`config.mk`:
```
export PLATFORM = ihp-sg13g2
export DESIGN_NAME = hazard_detect
export DESIGN_NICKNAME = d
export VERILOG_FILES = /design/src/rtl/hazard_detect_pkg.sv /design/src/rtl/hazard_detect_stage_reg.sv /design/src/rtl/hazard_detect.sv
export SDC_FILE = /design/constraint.sdc
export NUM_CORES = 1
export LEC_CHECK = 0
export BUFFER_PORTS_ARGS = -buffer_cell sg13g2_buf_4
export CAP_MARGIN = 30
export CORE_UTILIZATION = 50
export CTS_CLUSTER_SIZE = 8
export DETAILED_ROUTE_END_ITERATION = 10
export PLACE_DENSITY = 0.78
export SETUP_SLACK_MARGIN = 0.4
export SYNTH_ARGS = -nofsm -noshare
export SYNTH_HDL_FRONTEND = slang
export SYNTH_SLANG_ARGS = --single-unit
```
`constraint.sdc`:
```
create_clock -name clk -period 1.9 [get_ports clk]
set_clock_uncertainty 0.15 [all_clocks]
set_input_delay 0.285 -clock clk [delete_from_list [all_inputs] [get_ports clk]]
set_output_delay 0.285 -clock clk [all_outputs]
set_load 0.01 [all_outputs]
```
`src/rtl/hazard_detect_pkg.sv`:
```
// Shared definitions for the hazard detector: request-vector bit positions,
// register-index width, watchdog limit and the shadow-stage record.
package hazard_detect_pkg;

   // Register index width (x0..x31)
   localparam int REG_IDX_W = 5;

   // Bit positions inside haz_vec; bits 5, 1 and 0 are reserved and read as zero
   localparam int HV_DATA = 7;
   localparam int HV_STR  = 6;
   localparam int HV_CTRL = 4;
   localparam int HV_FWRD = 3;
   localparam int HV_CRCT = 2;
   localparam int HV_W    = 8;

   // Watchdog: counter width and the count at which the sticky error is raised
   localparam int               WDOG_W     = 4;
   localparam logic [WDOG_W-1:0] WDOG_LIMIT = 4'd15;

   // Flush counter width; it saturates at all-ones
   localparam int FLUSH_W = 8;

   // One shadow pipeline stage: just enough of the instruction to detect hazards
   typedef struct packed {
      logic                 valid;
      logic [REG_IDX_W-1:0] rd;
      logic                 wr;
      logic                 is_load;
      logic                 is_store;
      logic                 is_branch;
      logic                 pred_taken;
   } stage_t;

   // True when an enabled, nonzero source register is produced by a valid,
   // writing instruction held in the given stage. x0 is hard-wired zero and
   // therefore never a dependency.
   function automatic logic src_match(input logic                 uses,
                                      input logic [REG_IDX_W-1:0] rs,
                                      input stage_t               st);
      return uses && (rs != '0) && st.valid && st.wr && (st.rd == rs);
   endfunction

endpackage

```
`src/rtl/hazard_detect_stage_reg.sv`:
```
// One shadow pipeline stage (EX or MEM). Each cycle it either loads the
// upstream record, loads a bubble, or is cleared by a flush. Only the valid
// bit is reset; the payload is meaningless while valid is low.
module haz_stage_reg
   import hazard_detect_pkg::*;
(
   input  logic   clk_i,
   input  logic   rst_i,
   input  logic   clear_i,
   input  logic   bubble_i,
   input  stage_t stage_i,
   output stage_t stage_o
);

   logic   valid_q, valid_d;
   stage_t payload_q;

   // Valid next-state: clear beats bubble beats a normal load
   always_comb begin
      valid_d = stage_i.valid;
      if (clear_i || bubble_i) begin
         valid_d = 1'b0;
      end
   end

   // Valid bit register with synchronous reset
   always_ff @(posedge clk_i) begin
      if (rst_i) begin
         valid_q <= 1'b0;
      end else begin
         valid_q <= valid_d;
      end
   end

   // Payload follows the upstream stage unconditionally; valid gates its meaning
   always_ff @(posedge clk_i) begin
      payload_q <= stage_i;
   end

   // Recombine the reset-controlled valid with the free-running payload
   always_comb begin
      stage_o       = payload_q;
      stage_o.valid = valid_q;
   end

endmodule

```
`src/rtl/hazard_detect.sv`:
```
// Hazard detector: tracks EX/MEM in a shadow pipeline, raises a registered
// request vector (data / forwardable / structural / control / correct-predict),
// runs a stuck-request watchdog and counts flush cycles.
module hazard_detect
   import hazard_detect_pkg::*;
(
   input  logic                 clk,
   input  logic                 rst,
   input  logic                 id_valid,
   input  logic [REG_IDX_W-1:0] id_rs1,
   input  logic [REG_IDX_W-1:0] id_rs2,
   input  logic [REG_IDX_W-1:0] id_rd,
   input  logic                 id_uses_rs1,
   input  logic                 id_uses_rs2,
   input  logic                 id_wr,
   input  logic                 id_is_load,
   input  logic                 id_is_store,
   input  logic                 id_is_branch,
   input  logic                 id_pred_taken,
   input  logic                 ex_br_taken,
   input  logic                 pc_freeze,
   input  logic                 do_flush,
   input  logic                 resolved,
   output logic [HV_W-1:0]      haz_vec,
   output logic                 stuck,
   output logic [FLUSH_W-1:0]   flush_cnt
);

   stage_t id_stage;
   stage_t ex_q;
   stage_t mem_q;

   logic [HV_W-1:0]    haz_vec_q, haz_vec_d;
   logic [WDOG_W-1:0]  wdog_q, wdog_d;
   logic               stuck_q, stuck_d;
   logic [FLUSH_W-1:0] flush_cnt_q, flush_cnt_d;

   logic match_ex;
   logic match_ex_load;
   logic match_mem;
   logic data_haz;
   logic fwrd_ok;
   logic str_haz;
   logic ctrl_haz;
   logic crct_haz;

   // Pack the ID-stage instruction into a stage record for EX to capture
   always_comb begin
      id_stage            = '0;
      id_stage.valid      = id_valid;
      id_stage.rd         = id_rd;
      id_stage.wr         = id_wr;
      id_stage.is_load    = id_is_load;
      id_stage.is_store   = id_is_store;
      id_stage.is_branch  = id_is_branch;
      id_stage.pred_taken = id_pred_taken;
   end

   // EX: a freeze turns the incoming instruction into a bubble, flush clears it
   haz_stage_reg u_ex (
      .clk_i    (clk),
      .rst_i    (rst),
      .clear_i  (do_flush),
      .bubble_i (pc_freeze),
      .stage_i  (id_stage),
      .stage_o  (ex_q)
   );

   // MEM: keeps draining from EX during a freeze; only a flush clears it
   haz_stage_reg u_mem (
      .clk_i    (clk),
      .rst_i    (rst),
      .clear_i  (do_flush),
      .bubble_i (1'b0),
      .stage_i  (ex_q),
      .stage_o  (mem_q)
   );

   // MEM's class bits are carried for completeness but no hazard term uses them
   logic mem_unused;
   assign mem_unused = ^{mem_q.is_load, mem_q.is_store, mem_q.is_branch, mem_q.pred_taken};

   // Hazard terms from the current ID inputs and shadow stage contents
   always_comb begin
      match_ex      = src_match(id_uses_rs1, id_rs1, ex_q) ||
                      src_match(id_uses_rs2, id_rs2, ex_q);
      match_mem     = src_match(id_uses_rs1, id_rs1, mem_q) ||
                      src_match(id_uses_rs2, id_rs2, mem_q);
      // A load still in EX has no data yet, so a dependency on it cannot be forwarded
      match_ex_load = match_ex && ex_q.is_load;
      data_haz      = id_valid && (match_ex || match_mem);
      fwrd_ok       = data_haz && !match_ex_load;
      // Single memory port: two back-to-back memory operations collide
      str_haz       = id_valid && (id_is_load || id_is_store) &&
                      ex_q.valid && (ex_q.is_load || ex_q.is_store);
      ctrl_haz      = ex_q.valid && ex_q.is_branch;
      crct_haz      = ctrl_haz && (ex_br_taken == ex_q.pred_taken);
   end

   // Assemble the request vector; reserved bits stay zero
   always_comb begin
      haz_vec_d          = '0;
      haz_vec_d[HV_DATA] = data_haz;
      haz_vec_d[HV_STR]  = str_haz;
      haz_vec_d[HV_CTRL] = ctrl_haz;
      haz_vec_d[HV_FWRD] = fwrd_ok;
      haz_vec_d[HV_CRCT] = crct_haz;
   end

   // Watchdog and flush-counter next-state: both saturate, watchdog clears on
   // acknowledgement or when no request is outstanding
   always_comb begin
      wdog_d = wdog_q;
      if (resolved || (haz_vec_q == '0)) begin
         wdog_d = '0;
      end else if (wdog_q != WDOG_LIMIT) begin
         wdog_d = wdog_q + 1'b1;
      end

      stuck_d = stuck_q || (wdog_d == WDOG_LIMIT);

      flush_cnt_d = flush_cnt_q;
      if (do_flush && (flush_cnt_q != {FLUSH_W{1'b1}})) begin
         flush_cnt_d = flush_cnt_q + 1'b1;
      end
   end

   // Control state: request vector, watchdog, sticky flag, flush counter
   always_ff @(posedge clk) begin
      if (rst) begin
         haz_vec_q   <= '0;
         wdog_q      <= '0;
         stuck_q     <= 1'b0;
         flush_cnt_q <= '0;
      end else begin
         haz_vec_q   <= haz_vec_d;
         wdog_q      <= wdog_d;
         stuck_q     <= stuck_d;
         flush_cnt_q <= flush_cnt_d;
      end
   end

   assign haz_vec   = haz_vec_q;
   assign stuck     = stuck_q;
   assign flush_cnt = flush_cnt_q;

endmodule

```
==> reports/metrics.csv, run 1 <==
metric;value;unit
outcome;finished, final reports clean;
TritonCTS clock tree;built;
Syn Area/Cell;20.2;um2
I/O pins;46;
synthesized area;2870;um2
hpwl dp;3950;um
Area Growth Syn to Fin;40.8;%
largest net degree at the start of global routing;9;
Clock Pin Slew Worst Setup and Hold Paths;0.04;ns
Most common cell on crit path;nand4_1;
hold slack final;0.0462;ns
clock sink count;36;
TAP cells;0;
Worst Path Arrival;1.24;ns
DR pass1 iterations;4;
routed wire length;4880;um
fmax;775;MHz
total global-route track usage;0.0589;
minimum clock period;1.29;ns
Syn Inst Count;142;
CP Max Fanout;5;
initial drt markers;32;
Slew @ Worst Pin;0.254;ns
input/output buffers;42;
wire per inst;20.2;um
Slew Limit Fails;0;
area share of the largest cell type after synthesis;0.614;
Power Density;371;nW/um2
number of vias per cell;4.98;
Metal2 wire length;2780;um
H-tree Lvls;3;
overflow left after global routing;0;
post-synthesis simple-gate area fraction;0.188;
post-cts sizing count;0;
via count;1201;
total negative slack;0;ns
first-pass GRT wire length;7750;um
Crit. End Element;flip-flop;
Post-route DRC;0;
CORE AREA;5410;um2
max_cap viols;0;
Period Utilization, post-route;0.679;
final non-filler cell total;241;
Antenna Violating Nets Remaining;0;
Seq cells post-synth;36;
Synth cell types;22;
critical path launch point type;flip-flop;
Inserted Diodes;0;
slowest CP cell;nand4_1;
post-synthesis mux area share;0;
Nets;268;
crit path cell chain;and3_1 -> nand4_1 -> nand4_1 -> xor2_1 -> nor2_1;
post-synthesis sequential area ratio;0.614;
RSZ-0062 raised after global routing;no;
top cell family by delay on the critical path;simple AND/OR/NAND/NOR gates;
antenna violations before repair;0;
row cnt;19;
CP Data Required Time;1.85;ns
top cell type by total area after synthesis;dfrbpq_1;
vias in the first global route;1257;
FF/Latch Area;1760;um2
compound-gate portion of the synthesized area;0.0417;
worst skew pair latency;0.22;ns
overall power;1.50;mW
Worst path max stage delay;0.26;ns
Slew headroom;0.899;
post-synthesis xor/xnor area fraction;0.126;
Post-Place Cells;218;
CP Buf/Inv Count;0;
Syn. warnings;1;
initial core utilization;0.530;
Hold Crit Class;in -> reg;
Die H;111;um
Metal4 routed WL;79;um
Die Footprint;12300;um2
Synth area leaders;dfrbpq_1 61%, xnor2_1 8.6%, xor2_1 4.0%;
Setup Viol. Count Final;0;
critical path class;reg -> reg;
Util after Layout;0.747;
Clock Tree Buf Depth;2;
share of cells above drive strength 1;0.212;
uppermost layer routed;Metal4;
area of the multi-input gates;1020;um2
die width;111;um
final hold viol count;0;
Peak supply drop;13500;uV
number of CTS-inserted buffers;9;
Metal3 wire length;2020;um
largest family of logic cells by synthesized area;simple AND/OR/NAND/NOR gates;
Root Buffer Master;buf_4;
Fillers;221;
RePlAce Congestion;0.511;
leakage;116;nW
max-fanout violation count;0;
## final timing paths
path | startpoint | to | slack [ns] | cells after the start
max | flush_cnt[0] | flush_cnt[2] | 0.61 | 5
min | pc_freeze | u_ex.valid_q | 0.05 | 2
max reg2reg | flush_cnt[0] | flush_cnt[2] | 0.61 | 5
min reg2reg | u_ex.stage_o[4] | u_mem.stage_o[4] | 0.05 | 0
## cell families (layout without fill, tap and decap cells)
group / count (synthesis) / in the layout
xor gates and xnor gates: 25 / 25
and+or+nand+nor: 55 / 55
other: 2 / 39
AOI/OAI and AO/OA: 13 / 13
buffers and inverters: 11 / 73
DFF: 36 / 36
## synthesized netlist by cell type, drive strengths merged
cell type and count:
a21oi 8, a22oi 1, and2 3, and3 4, and4 2, buf 5
dfrbpq 36, inv 6, nand2 5, nand2b 2, nand3 5, nand4 8
nor2 8, nor2b 3, nor3 7, nor4 5, o21ai 4, or4 3
tiehi 1, tielo 1, xnor2 17, xor2 8
## placed cells by master (no fill, tap or decap), types with 3 or more instances in the layout
cell           count
and2_1             3
inv_1             10
xor2_1             8
and3_1             4
buf_4             51
a21oi_1            8
nand4_1            8
xnor2_1           17
dlygate4sd3_1     10
nor3_1             7
nand2_1            5
nor4_1             5
dfrbpq_1          36
tiehi             36
nand3_1            5
or4_1              3
o21ai_1            4
nor2b_1            3
tielo              3
nor2_1             8
## routing by layer
layer	vias to the layer above	GRT usage
Metal2	505	0.156
Metal5	-	0
Metal3	18	0.0880
Metal1	678	-
Metal4	0	0
## per-stage QoR
stage | area, um2 | setup slack (ns)
detailed placement | 3730 | 0.557
global placement | 3730 | 0.571
global route | 4040 | 0.529
finish | 4040 | 0.610
CTS | 4010 | 0.630
floorplan | 3140 | 0.684
## power breakdown
part	switching, mW	internal (mW)	total (mW)
Clock	0.167	0.179	0.346
Sequential	0.0120	1.04	1.05
Combinational	0.0404	0.0637	0.104
## state kept, by name, indices dropped and copies added, names as in the netlist
register       flops
u_mem.valid_q      1
u_ex.valid_q       1
stuck              1
haz_vec            5
u_ex.stage_o      10
u_mem.stage_o      6
wdog_q             4
flush_cnt          8
## cell type report
| type | instances | area share |
|---|---|---|
| sequential | 36 | 0.436 |
| multi-input combinational | 93 | 0.253 |
| timing repair buffer | 54 | 0.195 |
| tie | 39 | 0.0700 |
| clock buffer | 9 | 0.0323 |
| inverter | 6 | 0.00808 |
| clock inverter | 4 | 0.00539 |
## worst register-to-register path, stage by stage, from the launching register on
cell	delay, ns
dfrbpq_1	0.24
and3_1	0.20
nand4_1	0.26
nand4_1	0.14
xor2_1	0.13
nor2_1	0.04
## timing repair
action | 4_1_cts | 5_1_grt
setup buffers | 0 | 0
hold buffers | 8 | 2
endpoints found under the hold margin | 8 | 2
endpoints found under the setup margin | 0 | 0
Power figures use the tool's default switching activity.
==> inputs of run 2 (changes only) <==
ABC_AREA = 1   (was unset)
PLACE_DENSITY = 0.77   (was 0.78)
clock period = 1.25 ns   (was 1.9 ns; I/O delays follow)
==> reports/metrics.csv, run 2 <==
metric;value;unit;change
H-tree Lvls;3;;unchanged
fmax;872;MHz;+12%
Crit. End Element;flip-flop;;
most frequent cells after synthesis;36 x dfrbpq_1, 22 x nor2_1, 21 x nand2_1;;
TAP cells;0;;unchanged
max_cap viols;0;;unchanged
Slew @ Worst Pin;0.192;ns;-0.0622 ns
Main synth FF type;dfrbpq_1;;
Slew Limit Fails;0;;unchanged
Worst R2R Start;flush_cnt[1];;
Metal3 wire length;2390;um;+18%
Seq cells post-synth;36;;unchanged
initial drt markers;63;;+97%
worst skew pair latency;0.23;ns;about the same
hold slack final;0.0198;ns;-0.0263 ns
number of vias per cell;4.78;;-4.0%
Peak supply drop;6730;uV;-50%
outcome;finished, final reports clean;;
routed wire length;6430;um;+32%
Worst Hold Depth;3;;+1
clock group share of total power;0.249;;+0.018
Power Density;504;nW/um2;+36%
row cnt;20;;+1
critical path class;reg -> reg;;
most frequent cell after synthesis;dfrbpq_1;;
Syn Inst Count;179;;+26%
area of placed instances;3930;um2;+5.5%
DR pass1 iterations;4;;unchanged
register share of total power;0.667;;-0.032
max-fanout violation count;0;;unchanged
top cell type by total area after synthesis;dfrbpq_1;;
Cell Int Power;2.00;mW;+56%
clock sink count;36;;unchanged
Post-route DRC;0;;unchanged
Synth area leaders;dfrbpq_1 57%, nor2_1 5.2%, xor2_1 5.2%;;
first-pass GRT wire length;9190;um;+18%
via count;1488;;+24%
switch share;0.165;;+0.0191
most common cell after layout, fill and taps aside;buf_4;;
RePlAce Congestion;0.486;;-4.8%
initial core utilization;0.523;;-0.00719
synthesized area;3080;um2;+7.1%
max reg flops;10;;unchanged
power share of the combinational group;0.084;;+0.014
overflow left after global routing;0;;unchanged
Area Growth Syn to Fin;54.3;%;
hpwl dp;4070;um;+2.9%
final hold viol count;0;;unchanged
wire per inst;20.7;um;+2.1%
R2R setup slack;0.10;ns;-0.51 ns
input/output buffers;42;;unchanged
Slew headroom;0.923;;+0.0248
Worst Path Arrival;1.10;ns;-0.14 ns
CP Max Fanout;2;;-3
reg2reg path depth;10;;+5
fin worst setup slack;0.103;ns;-0.507 ns
antenna violations before repair;0;;unchanged
Clock Tree Buf Depth;2;;unchanged
Fillers;215;;-2.7%
Antenna Violating Nets Remaining;0;;unchanged
Syn Area/Cell;17.2;um2;-15%
Clock Pin Slew Worst Setup and Hold Paths;0.04;ns;about the same
I/O pins;46;;unchanged
Inserted Diodes;0;;unchanged
total negative slack;0;ns;unchanged
Hold Crit Class;in -> reg;;
leakage;116;nW;about the same
Nets;335;;+25%
Design Area, Final;4740;um2;+17%
Die H;113;um;+2.4%
worst reg2reg path endpoint;flush_cnt[2];;
RSZ-0062 raised after global routing;yes;;
Period Utilization, post-route;0.918;;+0.239
Setup Viol. Count Final;0;;unchanged
die width;113;um;+2.4%
Sw Pwr;395;uW;+80%
Syn. warnings;1;;unchanged
Endpoint, Worst Hold;flush_cnt[5];;
Worst Hold Launch;rst;;
Die Footprint;12900;um2;+4.9%
critical path launch point type;flip-flop;;
CORE AREA;5880;um2;+8.6%
Metal2 wire length;3880;um;+40%
share of cells above drive strength 1;0.354;;+0.142
Root Buffer Master;buf_4;;
total global-route track usage;0.0684;;+0.00955
TritonCTS clock tree;built;;
Synth cell types;26;;+18%
pre-CTS setup slack;0.0774;ns;-0.480 ns
most frequent cells in the layout;44 x buf_4, 36 x tiehi, 23 x buf_1, 20 x inv_1, 20 x dfrbpq_2;;
Crit. Startpoint;flush_cnt[1];;
largest net degree at the start of global routing;9;;unchanged
post-synthesis sequential area ratio;0.573;;-0.0410
Metal4 routed WL;161;um;+100%
number of CTS-inserted buffers;9;;unchanged
minimum clock period;1.15;ns;-0.143 ns
area share of the largest cell type after synthesis;0.573;;-0.0410
CP Data Required Time;1.20;ns;-0.65 ns
vias in the first global route;1478;;+18%
-- run 2: cell count changes in the layout (fill, tap and decap cells not counted), sizes merged, moves of 3 or more --
cell | previous run | this run
nand4 | 8 | 0
buf | 53 | 82
dlygate4sd3 | 10 | 13
xnor2 | 17 | 9
nor2 | 8 | 23
nand2 | 5 | 26
nor3 | 7 | 11
nor2b | 3 | 9
or4 | 3 | 0
inv | 10 | 24
xor2 | 8 | 11
nor4 | 5 | 1
-- run 2: routing by layer --
metal / track usage / share of wire / vias to the layer above
Metal1: - / - / 808
Metal2: 0.191 / 0.60 / 647
Metal3: 0.0934 / 0.37 / 33
Metal4: 0.00151 / 0.025 / 0
Metal5: 0 / 0 / -
-- run 2: power by group through the flow --
stage                     Combinational (mW)  Clock (mW)  Sequential, mW
after global placement                 0.149           0            1.61
after global routing                   0.217       0.652            1.59
after detailed placement               0.150           0            1.61
after CTS                              0.188       0.588            1.59
after floorplan                       0.0789           0            1.60
final                                  0.201       0.595            1.59
-- run 2: metrics by stage --
step           utilization  total power [mW]  cells
5_1_grt              0.807              2.46    311
3_5_place_dp         0.669              1.76    255
4_1_cts              0.784              2.37    306
3_3_place_gp         0.669              1.76    255
2_1_floorplan            -              1.68    216
6_report             0.807              2.39    311
-- run 2: layout make-up --
cell class | instances | area [um2] | share of cell area
Sequential cell | 36 | 1800 | 0.379
Multi-Input combinational cell | 117 | 1220 | 0.257
Timing Repair Buffer | 83 | 1150 | 0.242
Tie cell | 39 | 283 | 0.0597
Clock buffer | 12 | 152 | 0.0321
Inverter | 20 | 120 | 0.0252
Clock inverter | 4 | 21.8 | 0.00459
-- run 2: cells by family after synthesis --
kind of cell | after synthesis | share of synthesized area
DFF | 36 | 0.573
AOI/OAI and AO/OA | 14 | 0.0419
xor gates and xnor gates | 20 | 0.0944
and+or+nand+nor | 83 | 0.233
other | 2 | 0.00472
buffers and inverters | 24 | 0.0525
-- run 2: worst max-delay path by stage --
stage | slack, ns | endpoint | cells past startpoint
floorplan | 0.18 | flush_cnt[5] | 9
global placement | 0.12 | flush_cnt[5] | 9
detailed placement | 0.08 | flush_cnt[4] | 10
CTS | 0.20 | flush_cnt[4] | 10
global route | 0.08 | haz_vec[3] | 9
finish | 0.10 | flush_cnt[2] | 10
-- run 2: what timing repair did --
item                                    in CTS  in global routing
hold endpoints to repair                    15                  0
setup buffers                               22                  5
endpoints found under the setup margin      29                 30
hold buffers                                13                  0
resized for setup                           27                 22
pin swaps                                   12                  9
-- run 2: critical path, stage by stage, from the launching register on --
cell and delay [ns]:
dfrbpq_2 0.20, nand2_2 0.05, inv_2 0.05, buf_1 0.07, buf_1 0.07, buf_1 0.07, buf_2 0.08, buf_1 0.07
buf_2 0.08, nand2_2 0.05, a21oi_1 0.08
==> inputs of run 3 (changes only) <==
CAP_MARGIN = 20   (was 30)
PLACE_DENSITY = 0.76   (was 0.77)
SYNTH_HIERARCHICAL = 1   (was unset)
==> reports/metrics.csv, run 3 <==
metric;value;unit;change
Post-route DRC;0;;unchanged
input/output buffers;42;;unchanged
TritonCTS clock tree;built;;
hold_buf cts;12;;-1
number of CTS-inserted buffers;9;;unchanged
routed wire length;6060;um;-5.7%
initial core utilization;0.530;;+0.00643
Crit. End Element;flip-flop;;
crit path cell chain;nand2_2 -> inv_2 -> nand2_2 -> nor3_2 -> buf_2 -> buf_1 -> a21oi_1 -> nor3_1;;
Worst Path Arrival;1.08;ns;-0.02 ns
vias in the first global route;1548;;+4.7%
overall power;2.35;mW;-1.8%
leakage;116;nW;+0.41%
Worst Hold Launch;id_valid;;
Syn Inst Count;186;;+3.9%
hold slack final;0.0160;ns;-0.00383 ns
Worst R2R Start;flush_cnt[1];;
Clock Pin Slew Worst Setup and Hold Paths;0.04;ns;about the same
Post-Place Cells;260;;+2.0%
max-fanout violation count;0;;unchanged
critical path launch point type;flip-flop;;
I/O pins;46;;unchanged
Nets;335;;unchanged
Syn Area/Cell;16.9;um2;-1.4%
area of placed instances;4020;um2;+2.1%
outcome;finished, final reports clean;;
share of cells above drive strength 1;0.398;;+0.0444
Design Area, Final;4750;um2;about the same
max_cap viols;0;;unchanged
largest net degree at the start of global routing;9;;unchanged
synthesized area;3150;um2;+2.5%
register share of total power;0.679;;+0.012
final hold viol count;0;;unchanged
critical path class;reg -> reg;;
number of vias per cell;4.61;;-3.5%
Most common cell on crit path;nand2_2;;
Inserted Diodes;0;;unchanged
Area Growth Syn to Fin;50.6;%;
max reg flops;10;;unchanged
initial drt markers;34;;-46%
R2R setup slack;0.11;ns;about the same
Slew Limit Fails;0;;unchanged
slowest CP cell;dfrbpq_2;;
Cell Int Power;1.98;mW;-0.78%
clock sink count;36;;unchanged
clock group share of total power;0.233;;-0.016
CORE AREA;5950;um2;+1.2%
Hold Crit Class;in -> reg;;
final non-filler cell total;309;;-0.64%
most frequent cells in the layout;43 x buf_4, 36 x tiehi, 22 x dfrbpq_2, 18 x inv_1, 17 x nand2_1;;
TAP cells;0;;unchanged
overflow left after global routing;0;;unchanged
Util after Layout;0.798;;-0.00954
row cnt;20;;unchanged
total negative slack;0;ns;unchanged
Crit. Startpoint;flush_cnt[1];;
pre-CTS setup slack;0.101;ns;+0.0235 ns
RePlAce Congestion;0.487;;+0.23%
power share of the combinational group;0.087;;+0.003
Die H;114;um;+0.85%
Die Footprint;13100;um2;+1.7%
first-pass GRT wire length;9300;um;+1.2%
DR pass1 iterations;4;;unchanged
CP Max Fanout;3;;+1
Fillers;241;;+12%
total global-route track usage;0.0671;;-0.00129
RSZ-0062 raised after global routing;yes;;
Slew @ Worst Pin;0.258;ns;+0.0658 ns
switch share;0.157;;-0.00843
Power Density;495;nW/um2;-1.8%
via count;1426;;-4.2%
Worst path max stage delay;0.19;ns;about the same
die width;114;um;+0.85%
Antenna Violating Nets Remaining;0;;unchanged
Period Utilization, post-route;0.909;;-0.00881
antenna violations before repair;0;;unchanged
Slew headroom;0.897;;-0.0262
hpwl dp;4100;um;+0.81%
minimum clock period;1.14;ns;-0.0110 ns
Setup Viol. Count Final;0;;unchanged
Root Buffer Master;buf_4;;
wire per inst;19.6;um;-5.1%
CP Data Required Time;1.19;ns;about the same
Clock Tree Buf Depth;2;;unchanged
Sw Pwr;369;uW;-6.8%
H-tree Lvls;3;;unchanged
fin worst setup slack;0.114;ns;+0.0110 ns
worst skew pair latency;0.22;ns;about the same
most common cell after layout, fill and taps aside;buf_4;;
Peak supply drop;9410;uV;+40%
Syn. warnings;5;;+4
fmax;880;MHz;+0.97%
## run 3: timing repair
item / 4_1_cts / 5_1_grt
setup endpoints to repair: 25 / 30
gates resized for setup: 19 / 27
pin swaps: 10 / 11
setup buffers: 14 / 9
hold endpoints to repair: 11 / 1
## run 3: worst paths after layout
| path | depth (start not counted) | end |
|---|---|---|
| max | 8 | flush_cnt[6] |
| min | 3 | haz_vec[6] |
| max reg2reg | 8 | flush_cnt[6] |
| min reg2reg | 0 | u_mem/stage_o[4] |
## run 3: cell type report
type | instances | area, um2 | share of cell area
flip-flops and latches | 36 | 1800 | 0.380
multi-input cells | 118 | 1240 | 0.261
repair buffers | 78 | 1100 | 0.232
tie cells | 40 | 290 | 0.0612
inverters | 23 | 152 | 0.0321
clock buffers | 10 | 138 | 0.0291
clock inverters | 4 | 21.8 | 0.00459
## run 3: critical path: cells and delay by family, from the launching register on
kind / cells / cell delay [ns]
DFF: 1 / 0.19
and+or+nand+nor: 4 / 0.35
buffers and inverters: 3 / 0.24
AOI/OAI and AO/OA: 1 / 0.08
## run 3: power groups by stage
| stage | combinational (mW) | sequential, mW | clock, mW |
|---|---|---|---|
| 6_report | 0.205 | 1.60 | 0.548 |
| 5_1_grt | 0.224 | 1.60 | 0.616 |
| 4_1_cts | 0.194 | 1.59 | 0.564 |
| 3_5_place_dp | 0.158 | 1.61 | 0 |
| 3_3_place_gp | 0.157 | 1.61 | 0 |
| 2_1_floorplan | 0.0801 | 1.61 | 0 |
## run 3: metal layers
| metal | track usage | part of all wire | vias up | routed length [um] |
|---|---|---|---|---|
| Metal5 | 0 | 0 | - | 0 |
| Metal1 | - | - | 809 | - |
| Metal4 | 0 | 0.0084 | 0 | 51 |
| Metal2 | 0.176 | 0.59 | 605 | 3550 |
| Metal3 | 0.101 | 0.41 | 12 | 2460 |
